===== src/rtl/clock_period_meter.sv =====
// Measures the period and high time of a slow, asynchronous clock in clk_i cycles.
// Completed measurements are handed off over valid/ready; overrun and timeout flags are sticky.
module clock_period_meter #(
  parameter int CntWidth   = 16,
  parameter int SyncStages = 2
) (
  input  logic                clk_i,
  input  logic                rst_i,
  input  logic                slow_clk_i,
  input  logic                en_i,
  output logic                tick_o,
  output logic [CntWidth-1:0] period_o,
  output logic [CntWidth-1:0] high_o,
  output logic                valid_o,
  input  logic                ready_i,
  output logic                overrun_o,
  output logic                timeout_o
);

  localparam logic [CntWidth-1:0] CntOne = CntWidth'(1);
  localparam logic [CntWidth-1:0] CntMax = '1;

  typedef enum logic [1:0] {IDLE, ARM, MEASURE} state_t;

  state_t                r_state;
  state_t                w_state_nxt;
  logic [SyncStages-1:0] r_sync;
  logic                  r_prev;
  logic                  r_tick;
  logic [CntWidth-1:0]   r_cnt;
  logic [CntWidth-1:0]   r_high_q;
  logic                  r_fall_seen;
  logic [CntWidth-1:0]   r_period;
  logic [CntWidth-1:0]   r_high;
  logic                  r_valid;
  logic                  r_overrun;
  logic                  r_timeout;

  logic w_sync;
  logic w_rise;
  logic w_fall;
  logic w_at_max;
  logic w_cnt_start;
  logic w_cnt_inc;
  logic w_load;
  logic w_fall_cap;
  logic w_timeout;

  assign w_sync   = r_sync[SyncStages-1];
  assign w_rise   = w_sync & ~r_prev;
  assign w_fall   = ~w_sync & r_prev;
  assign w_at_max = (r_cnt == CntMax);

  always_ff @(posedge clk_i) begin
    if (rst_i) begin
      r_state <= IDLE;
    end else begin
      r_state <= w_state_nxt;
    end
  end

  // Disabling always wins; a rise on the saturating cycle still closes the period.
  always_comb begin
    w_state_nxt = r_state;
    if (!en_i) begin
      w_state_nxt = IDLE;
    end else begin
      case (r_state)
        IDLE:    w_state_nxt = ARM;
        ARM:     if (w_rise) w_state_nxt = MEASURE;
        MEASURE: if (!w_rise && w_at_max) w_state_nxt = ARM;
        default: w_state_nxt = IDLE;
      endcase
    end
  end

  always_comb begin
    w_cnt_start = 1'b0;
    w_cnt_inc   = 1'b0;
    w_load      = 1'b0;
    w_fall_cap  = 1'b0;
    w_timeout   = 1'b0;
    if (en_i && (r_state == ARM || r_state == MEASURE)) begin
      if (w_rise) begin
        w_cnt_start = 1'b1;
        w_load      = (r_state == MEASURE);
      end else if (w_at_max) begin
        w_timeout = 1'b1;
      end else begin
        w_cnt_inc  = 1'b1;
        w_fall_cap = w_fall && (r_state == MEASURE);
      end
    end
  end

  always_ff @(posedge clk_i) begin
    if (rst_i) begin
      r_sync      <= '0;
      r_prev      <= 1'b0;
      r_tick      <= 1'b0;
      r_cnt       <= '0;
      r_high_q    <= '0;
      r_fall_seen <= 1'b0;
      r_period    <= '0;
      r_high      <= '0;
      r_valid     <= 1'b0;
      r_overrun   <= 1'b0;
      r_timeout   <= 1'b0;
    end else begin
      r_sync <= {r_sync[SyncStages-2:0], slow_clk_i};
      r_prev <= w_sync;
      r_tick <= w_rise;

      // Counter is cleared in IDLE, on timeout and when disabled; it never wraps.
      if (w_cnt_start) begin
        r_cnt <= CntOne;
      end else if (w_cnt_inc) begin
        r_cnt <= r_cnt + CntOne;
      end else begin
        r_cnt <= '0;
      end

      if (w_cnt_start) begin
        r_fall_seen <= 1'b0;
      end else if (w_fall_cap) begin
        r_fall_seen <= 1'b1;
      end
      if (w_fall_cap) begin
        r_high_q <= r_cnt;
      end

      if (w_load) begin
        r_period <= r_cnt;
        r_high   <= r_fall_seen ? r_high_q : r_cnt;
      end

      if (w_load) begin
        r_valid <= 1'b1;
      end else if (r_valid && ready_i) begin
        r_valid <= 1'b0;
      end

      if (!en_i) begin
        r_overrun <= 1'b0;
      end else if (w_load && r_valid && !ready_i) begin
        r_overrun <= 1'b1;
      end

      if (!en_i) begin
        r_timeout <= 1'b0;
      end else if (w_timeout) begin
        r_timeout <= 1'b1;
      end
    end
  end

  assign tick_o    = r_tick;
  assign period_o  = r_period;
  assign high_o    = r_high;
  assign valid_o   = r_valid;
  assign overrun_o = r_overrun;
  assign timeout_o = r_timeout;

endmodule


===== config.mk =====
export PLATFORM = asap7
export DESIGN_NAME = clock_period_meter
export DESIGN_NICKNAME = d
export VERILOG_FILES = /design/src/rtl/clock_period_meter.sv
export SDC_FILE = /design/constraint.sdc
export NUM_CORES = 1
export LEC_CHECK = 0
export ABC_AREA = 1
export BUFFER_PORTS_ARGS = -buffer_cell BUFx2_ASAP7_75t_R
export CORE_UTILIZATION = 59
export CORNER = BC
export CTS_CLUSTER_DIAMETER = 25
export DETAILED_ROUTE_END_ITERATION = 6
export PLACE_DENSITY = 0.81
export RECOVER_POWER = 100
export SETUP_SLACK_MARGIN = 50.0
export SYNTH_ARGS = -nofsm -noshare
export SYNTH_HDL_FRONTEND = slang
export SYNTH_SLANG_ARGS = --single-unit

===== constraint.sdc =====
# times in ps, capacitances in fF
create_clock -name clk_i -period 260 [get_ports clk_i]
set_input_delay 26 -clock clk_i [delete_from_list [all_inputs] [get_ports clk_i]]
set_output_delay 26 -clock clk_i [all_outputs]
set_load 2 [all_outputs]

==> metrics.cfg, run 1 <==
[clock_tree]
htreeDepth = 3
clock_latency_ps = 46
clk_path_buf_depth = 2
cts_tree = built
clk_pin_slew_ps = 27
cts_buffers = 9
cts_root_buffer = BUFx2
clock_sinks = 74

[grt]
grt_util_all_layers_pct = 7.94
grt_max_degree = 34
grt_overflow = 0
grt_pass1_wl_um = 1300
grt_pass1_vias = 2996

[logic_synthesis]
ys.warnings.count = 1
yosysSeqAreaShare_pct = 42.2
ys_seq_elements = 74
yosys.cell_count.top_type = DFFHQNx1
yosysTopAreaCellShare_pct = 42.2
synthArstFlopShare_pct = 0
synth_cell_types = 24
yosysTopAreaCell = DFFHQNx1
yosys-top-cells-area = DFFHQNx1 (42%), AOI21x1 (9.1%), OAI21x1 (8.0%)
synth_area_um2 = 51.1
syn_inst = 390
syn_avg_cell_area_um2 = 0.131
synth_common_cells = DFFHQNx1 (74), INVx1 (64), NOR2x1 (42)
syn-num-nets = 395
synthFlopType = DFFHQNx1

[floorplanning]
die-height_um = 11.3
dieWidth_um = 11.3
core.rowCount = 34
design.portCount = 41
core_area_um2 = 84.8
start_util_pct = 60.3
die-area_um2 = 128

[final_layout]
design_area_um2 = 57.1
layout-drive-gt1-share_pct = 27.5
syn2layout_area_growth_pct = 11.8
n_antenna_cell = 0
fillers = 438
finalNonFillerCells = 504
nNetsFinal = 438

[timing]
rsz0062_at_grt = no
relSlewSlack_pct = 56.2
slew_violations = 0
layout_worst_path_cycle_share_pct = 85.9
finalSetupViolations = 0
worst_slew_pin_slew_ps = 140
setup_tns_ps = 0
fmax_mhz = 4480
skew_ps = 4.35
fin_crit_ps = 223
finalHoldViolCount = 0

[detailed_routing]
avgViaCountPerCell = 6.07
first_pass_iters = 3
drt_wl_total_um = 765
post_drt_wl_per_cell_um = 1.52
drt-initial-drc-count = 45
drc = 0
antenna_left = 0
vias = 3058

[placed_design]
gp_congestion = 0.553
hpwl_um = 566
placed_area_um2 = 55.0
portBuffers = 40
dp_cells = 485

[pwr]
p_total_uw = 766
ir_drop_v = 0.00343
p_per_area_mw_per_mm2 = 13400
p_leak_nw = 33.4

[worst_setup_path]
path_class = reg2reg
critPathSlowestCell = DFFHQNx1
cp_max_fo = 17
path_cells = NOR2x2 > NAND2x2 > NOR2x2 > NAND2x1 > NAND2x2 > AND2x2 > NOR2x2
max_stage_delay_ps = 54
crit_required_ps = 297
arrival_ps = 260
crit_top_cell = NOR2x2
start_kind = flop
crit_path_end_kind = flop

[run_status]
status = finished clean

[hold_path]
hold_class = in2reg

[flow_run]
maxCapViolCount = 0

## final timing paths
path | start | cells past startpoint | slack, ps | endpoint
max | r_cnt[1] | 7 | 37 | r_high_q[6]
min | en_i | 3 | 7 | timeout_o
max reg2reg | r_cnt[1] | 7 | 37 | r_high_q[6]
min reg2reg | r_sync[0] | 1 | 34 | r_sync[1]
## final cells by class
cell class                      count  area [um^2]  area share (%)
Timing Repair Buffer               50         3.83            6.72
Inverter                           65         2.84            4.98
Sequential cell                    74         21.6            37.9
Multi-Input combinational cell    233         25.1            44.0
Clock buffer                       14         1.71            2.99
Tap cell                           68         1.98            3.47
## placed cells by master, fill, tap and decap left out, types with 2 or more instances in the layout
master	Yosys	final
NOR2x1	42	42
NAND3x1	2	2
BUFx3	2	3
BUFx6f	3	2
NOR3x1	8	8
AO21x1	32	32
OA21x2	3	3
XOR2x2	5	5
AND2x2	25	25
NAND2x2	3	3
NOR2x2	15	15
BUFx12	0	4
DFFHQNx2	0	3
DFFHQNx1	74	71
AND3x1	2	2
OAI21x1	35	35
INVx1	64	65
AOI21x1	40	40
BUFx2	14	54
NAND2x1	15	16
## flip-flops by register name, indices dropped and copies added (netlist names)
signal	flops
r_sync	2
r_cnt	16
tick_o	1
period_o	16
r_high_q	16
r_state	2
timeout_o	1
overrun_o	1
valid_o	1
r_prev	1
r_fall_seen	1
high_o	16
## stage by stage
| stage | utilization [%] | setup WS [ps] | hold slack, ps |
|---|---|---|---|
| 6_report | 67.3 | 36.7 | 7.05 |
| 5_1_grt | 67.3 | 28.3 | 5.43 |
| 4_1_cts | 67.3 | 50.5 | 5.92 |
| 3_5_place_dp | 64.9 | 30.8 | 33.7 |
| 3_3_place_gp | 64.9 | 35.8 | 32.9 |
| 2_1_floorplan | - | 55.6 | 28.2 |
## logic make-up after synthesis
kind of cell,synth area share (%)
DFF,42.2
and+or+nand+nor,23.8
xor gates and xnor gates,1.57
AOI/OAI and AO/OA,23.6
buffers and inverters,8.79
## routing by layer
layer	global-route usage, %	routed length, um	vias to the layer above
M4	2.06	35	37
M2	16.7	296	1632
M6	0	0	0
M7	0	0	-
M3	16.6	399	86
M5	3.43	35	0
M1	-	-	1303
## power by group
| part | leakage (nW) | internal, mW | switching, mW |
|---|---|---|---|
| logic | 19.6 | 0.0110 | 0.0228 |
| clock network | 1.39 | 0.159 | 0.144 |
| registers | 12.3 | 0.427 | 0.00165 |
## worst max-delay path, delay by kind of cell, from the launching register on
kind	cells	cell delay (ps)
flip-flops	1	54
AND/OR/NAND/NOR	7	157
## timing repair
| action | in CTS | in global routing |
|---|---|---|
| endpoints found under the hold margin | 2 | 0 |
| setup endpoints to repair | 16 | 31 |
| gates cloned | 1 | 0 |
| setup buffers | 0 | 1 |
| pin swaps | 1 | 1 |
| hold buffers | 3 | 0 |
| resized for setup | 1 | 6 |
No activity file was read; power rests on OpenSTA's default activity.
==> inputs of run 2 (changes only) <==
BUFFER_PORTS_ARGS = -buffer_cell BUFx3_ASAP7_75t_R   (was -buffer_cell BUFx2_ASAP7_75t_R)
==> run 2 against run 1 <==
Net effect: cell count grew 0.40%; setup slack barely moved; first-iteration DRC count rose by 47%; sequential cell count did not move; non-clock buffer count increased by 1; count of clock-buffer cells in the layout is 1 lower; worst hold slack better by 3.3 ps; clock power grew 3%; critical endpoint is now period_o[2]; highest routed layer unchanged.
==> metrics.cfg, run 2 (synthesized netlist as in run 1, its figures left out) <==
[timing]
fmax_mhz = 4480  ; about the same
skew_ps = 3.78  ; -0.562 ps
rsz0062_at_grt = no
fin_crit_ps = 223  ; +0.0131 ps
slew_violations = 0  ; unchanged
finalHoldViolCount = 0  ; unchanged
finalSetupViolations = 0  ; unchanged
worst_slew_pin_slew_ps = 117  ; -23.1 ps
relSlewSlack_pct = 63.4  ; +7.2 points
holdWs_ps = 10.4  ; +3.32 ps
layout_worst_path_cycle_share_pct = 85.9  ; about the same
setup_tns_ps = 0  ; unchanged

[pwr]
p_switching_uw = 178  ; +5.8%
ir_drop_v = 0.00382  ; +11%
p_int_uw = 598  ; +0.20%
clockPowerShare_pct = 40.3  ; +0.8 points
p_sw_share_pct = 23.0  ; +0.95 points
seqPwrFrac_pct = 55.3  ; -0.7 points
comb_power_share_pct = 4.4  ; about the same
p_leak_nw = 33.6  ; +0.65%
p_per_area_mw_per_mm2 = 13600  ; +1.0%

[detailed_routing]
antenna_left = 0  ; unchanged
dr_wl_m4_um = 45  ; +29%
drt_wl_total_um = 757  ; -1.0%
wl_m3_um = 398  ; -0.25%
drc = 0  ; unchanged
avgViaCountPerCell = 6.10  ; +0.61%
post_drt_wl_per_cell_um = 1.50  ; -1.4%
first_pass_iters = 2  ; -1
vias = 3089  ; +1.0%
wl_m2_um = 276  ; -6.8%
drt-initial-drc-count = 66  ; +47%

[final_layout]
layout_common_cells = DFFHQNx1 (71), INVx1 (64), BUFx2 (54)
layout-drive-gt1-share_pct = 28.1  ; +0.56 points
n_antenna_cell = 0  ; unchanged
syn2layout_area_growth_pct = 12.2
final_common_cell = DFFHQNx1
postLayoutCoreUtil_pct = 67.6  ; +0.26 points
finalNonFillerCells = 506  ; +0.40%
nNetsFinal = 439  ; +0.23%

[worst_setup_path]
path_cells = INVx1 > NAND2x1 > OR4x1 > BUFx2 > AO21x1 > AOI21x1
max_stage_delay_ps = 50  ; -4 ps
worstReg2RegStart = r_state[1]
critical-path-top-delay-family = buffers and inverters
cp_max_fo = 29  ; +12
crit_path_end_kind = flop
path_class = reg2reg
startpoint = r_state[1]
arrival_ps = 258  ; -2 ps
start_kind = flop
critPathSlowestCell = BUFx2
cp_num_buf_inv = 2  ; +2
crit_required_ps = 295  ; -2 ps

[flow_run]
maxCapViolCount = 0  ; unchanged

[floorplanning]
dieWidth_um = 11.3  ; unchanged
die-height_um = 11.3  ; unchanged
start_util_pct = 60.3  ; unchanged
core_area_um2 = 84.8  ; unchanged
design.portCount = 41  ; unchanged
core.rowCount = 34  ; unchanged
die-area_um2 = 128  ; unchanged

[placed_design]
portBuffers = 40  ; unchanged
hpwl_um = 567  ; +0.34%
dp_cells = 484  ; -0.21%
gp_congestion = 0.556  ; +0.65%

[hold_path]
hp-start = ready_i
hold_class = in2reg

[grt]
grt_pass1_wl_um = 1290  ; -0.77%
grt_overflow = 0  ; unchanged
grt_max_degree = 34  ; unchanged
grt_util_all_layers_pct = 7.91  ; -0.033 points
grt_pass1_vias = 3125  ; +4.3%

[run_status]
status = finished clean

[clock_tree]
cts_tree = built
cts_root_buffer = BUFx2
clock_sinks = 74  ; unchanged
htreeDepth = 3  ; unchanged
clk_path_buf_depth = 2  ; unchanged
clock_latency_ps = 47  ; about the same
cts_buffers = 9  ; unchanged
clk_pin_slew_ps = 27  ; about the same

run 2: metrics by stage:
step | instance area, um^2 | setup slack (ps) | power, mW
detailed placement | 55.5 | 30.5 | 0.479
floorplan | 51.1 | 55.6 | 0.475
global route | 57.3 | 26.5 | 0.793
CTS | 57.7 | 50.0 | 0.779
finish | 57.3 | 36.7 | 0.777
global placement | 55.5 | 35.5 | 0.479
run 2: path summary, 6_finish.rpt:
kind	to	slack, ps	cells after the start
worst max register to register	period_o[2]	37	6
worst max-delay path	period_o[2]	37	6
worst min-delay path	valid_o	10	4
worst min register to register	r_sync[1]	35	1
run 2: timing repair:
item	in CTS	in global routing
endpoints found under the setup margin	16	35
endpoints found under the hold margin	5	1
gates cloned	1	0
resized for setup	2	7
hold buffers	4	1
pin swaps	1	2
setup buffers	0	1
run 2: worst min-delay path, delay by kind of cell:
family / cells / cell delay [ps]
buf+inv: 2 / 21
compound gates: 1 / 17
simple gates: 1 / 7
run 2: final cells by class:
type,count,area (um^2)
Sequential cell,74,21.6
Tap cell,68,1.98
Fill cell,476,27.5
Timing Repair Buffer,51,3.94
Multi-Input combinational cell,233,25.1
Clock inverter,2,0.175
Clock buffer,13,1.63
Inverter,65,2.86
run 2: layer usage:
metal | GRT usage (%) | vias to the layer above | share of wire, %
M1 | - | 1306 | -
M2 | 15.3 | 1638 | 36
M3 | 17.3 | 107 | 53
M4 | 2.02 | 38 | 5.9
M5 | 3.86 | 0 | 4.8
M6 | 0 | 0 | 0
M7 | 0 | - | 0
run 2: power groups by stage:
stage	sequential [mW]	clock, mW	combinational (mW)
after global routing	0.429	0.327	0.0360
after CTS	0.429	0.316	0.0342
after global placement	0.447	0	0.0326
after detailed placement	0.447	0	0.0329
after floorplan	0.447	0	0.0284
final	0.429	0.313	0.0342
==> inputs of run 3 (changes only) <==
ABC_AREA = not set   (was 1)
CORE_UTILIZATION = 58   (was 59)
==> run 3 against run 2 <==
Net effect: design area decreased by 5.4%; critical endpoint is now high_o[15]; routed wire length grew 4.1%; largest power group unchanged; highest routed layer unchanged; sequential power barely moved; worst hold slack got worse by 9.0 ps; clock skew fell by 0.18 ps; largest cell class is now registers.
==> metrics.cfg, run 3 <==
[detailed_routing]
dr_wl_m4_um = 67  ; +49%
antenna_left = 0  ; unchanged
post_drt_wl_per_cell_um = 1.62  ; +8.6%
avgViaCountPerCell = 6.74  ; +10%
wl_m2_um = 335  ; +21%
first_pass_iters = 4  ; +2
drt-initial-drc-count = 153  ; +130%
drt_wl_total_um = 788  ; +4.1%
drc = 0  ; unchanged
vias = 3267  ; +5.8%
highest_layer = M5
wl_m3_um = 362  ; -9.0%

[worst_setup_path]
path_class = reg2reg
cp_max_fo = 48  ; +66%
crit_required_ps = 299  ; +5 ps
reg2reg_slack_ps = 51  ; +15 ps
start_kind = flop
arrival_ps = 248  ; -10 ps
crit_path_end_kind = flop

[pwr]
p_per_area_mw_per_mm2 = 15800  ; +16%
seqPwrFrac_pct = 50.2  ; -5.1 points
p_switching_uw = 168  ; -5.8%
comb_power_share_pct = 2.5  ; -1.9 points
ir_drop_v = 0.00602  ; +58%
p_int_uw = 686  ; +15%
clockPowerShare_pct = 47.3  ; +7.0 points
p_sw_share_pct = 19.7  ; -3.3 points
p_leak_nw = 37.2  ; +11%
p_total_uw = 854  ; +10%

[floorplanning]
die-height_um = 11.1  ; -1.9%
core.rowCount = 33  ; -2.9%
core_area_um2 = 80.4  ; -5.2%
start_util_pct = 59.7  ; -0.57 points
design.portCount = 41  ; unchanged
die-area_um2 = 123  ; -3.7%
dieWidth_um = 11.1  ; -1.9%

[timing]
rsz0062_at_grt = no
finalHoldViolCount = 0  ; unchanged
relSlewSlack_pct = 61.1  ; -2.3 points
layout_worst_path_cycle_share_pct = 80.2  ; -5.6 points
setup_ws_ps = 51.4  ; +14.7 ps
fmax_mhz = 4790  ; +7.0%
worst_slew_pin_slew_ps = 125  ; +7.50 ps
slew_violations = 0  ; unchanged
fin_crit_ps = 209  ; -14.7 ps
skew_ps = 3.61  ; -0.175 ps
setup_tns_ps = 0  ; unchanged
finalSetupViolations = 0  ; unchanged

[clock_tree]
cts_tree = built
post_cts.repair.setup_buffers = 0  ; unchanged
clk_pin_slew_ps = 27  ; about the same
cts_root_buffer = BUFx2
clock_latency_ps = 47  ; about the same
htreeDepth = 3  ; unchanged
cts_buffers = 9  ; unchanged
clock_sinks = 74  ; unchanged
clk_path_buf_depth = 2  ; unchanged

[logic_synthesis]
ys_seq_elements = 74  ; unchanged
synthArstFlopShare_pct = 0  ; unchanged
syn_avg_cell_area_um2 = 0.127  ; -2.9%
synthFlopType = DFFHQNx1
synth_area_um2 = 48.0  ; -6.1%
yosysTopAreaCell = DFFHQNx1
syn-num-nets = 382  ; -3.3%
synth_common_cells = DFFHQNx1 (74), INVx1 (74), OA211x2 (52)
synth_cell_types = 24  ; unchanged
yosysSeqAreaShare_pct = 45.0  ; +2.7 points
ys.warnings.count = 1  ; unchanged
syn_inst = 377  ; -3.3%
yosys-top-cells-area = DFFHQNx1 (45%), OA211x2 (13%), NAND2x1 (7.5%)
yosysTopAreaCellShare_pct = 45.0  ; +2.7 points

[final_layout]
n_antenna_cell = 0  ; unchanged
syn2layout_area_growth_pct = 13.0
fillers = 405  ; -15%
layout-drive-gt1-share_pct = 41.5  ; +13 points
nNetsFinal = 420  ; -4.3%
multi_input_area_um2 = 21.1  ; -16%
layout_common_cells = INVx1 (74), DFFHQNx1 (74), BUFx2 (54)
postLayoutCoreUtil_pct = 67.5  ; -0.13 points
seq_area_um2 = 21.6  ; -0.20%

[placed_design]
preCtsSetupSlack_ps = 55.3  ; +24.8 ps
hpwl_um = 564  ; -0.63%
portBuffers = 40  ; unchanged
gp_congestion = 0.522  ; -6.1%

[grt]
grt_overflow = 0  ; unchanged
grt_pass1_vias = 3068  ; -1.8%
grt_util_all_layers_pct = 8.23  ; +0.32 points
grt_pass1_wl_um = 1330  ; +3.3%
grt_max_degree = 49  ; +44%

[hold_path]
hold_class = in2reg

[flow_run]
maxCapViolCount = 0  ; unchanged

[run_status]
status = finished clean

[run 3: logic make-up after synthesis]
family | count (synthesis) | share of synthesized area [%]
AND/OR/NAND/NOR | 113 | 22.1
buffers and inverters | 99 | 11.1
flip-flops | 74 | 45.0
XOR/XNOR | 6 | 2.01
AO/OA/AOI/OAI | 85 | 19.8
[run 3: what timing repair did]
item                                    in CTS  in global routing
endpoints found under the setup margin       0                 10
hold endpoints to repair                     5                  0
resized for setup                            0                  1
hold buffers                                 5                  0
[run 3: cell type report]
class                           count  share of cell area, %
Tap cell                           66                   3.55
Multi-Input combinational cell    204                   38.8
Sequential cell                    74                   39.8
Clock buffer                       15                   4.55
Timing Repair Buffer               52                   7.29
Inverter                           74                   5.97
[run 3: final timing paths]
kind | from | endpoint | cells after the start
worst max-delay path | r_state[0] | high_o[15] | 5
worst min-delay path | en_i | overrun_o | 2
worst max register to register | r_state[0] | high_o[15] | 5
worst min register to register | r_sync[0] | r_sync[1] | 1
[run 3: through the flow]
step | cell area (um^2) | hold WS (ps) | instances
floorplan | 48.0 | 21.2 | 377
global placement | 52.0 | 32.8 | 465
detailed placement | 52.0 | 34.3 | 465
CTS | 54.8 | 0.349 | 485
global route | 54.2 | -0.347 | 485
finish | 54.2 | 1.32 | 485
[run 3: layer usage]
layer  GRT usage (%)  up-vias
M5              2.94        0
M6                 0        0
M4              2.33       33
M1                 -     1332
M2              20.0     1719
M3              15.1      183
M7                 0        -
[run 3: power groups by stage]
stage	Sequential, mW	Combinational (mW)	Clock, mW
CTS	0.429	0.0216	0.404
global placement	0.446	0.0195	0
finish	0.429	0.0214	0.404
floorplan	0.446	0.0180	0
detailed placement	0.447	0.0199	0
global route	0.429	0.0224	0.418
[run 3: worst max-delay path, cell delays in order, from the launching register on]
cell and delay (ps):
DFFHQNx1 54, NAND2x1 45, OR4x1 25, BUFx6f 27, AND2x2 23, OA21x2 15
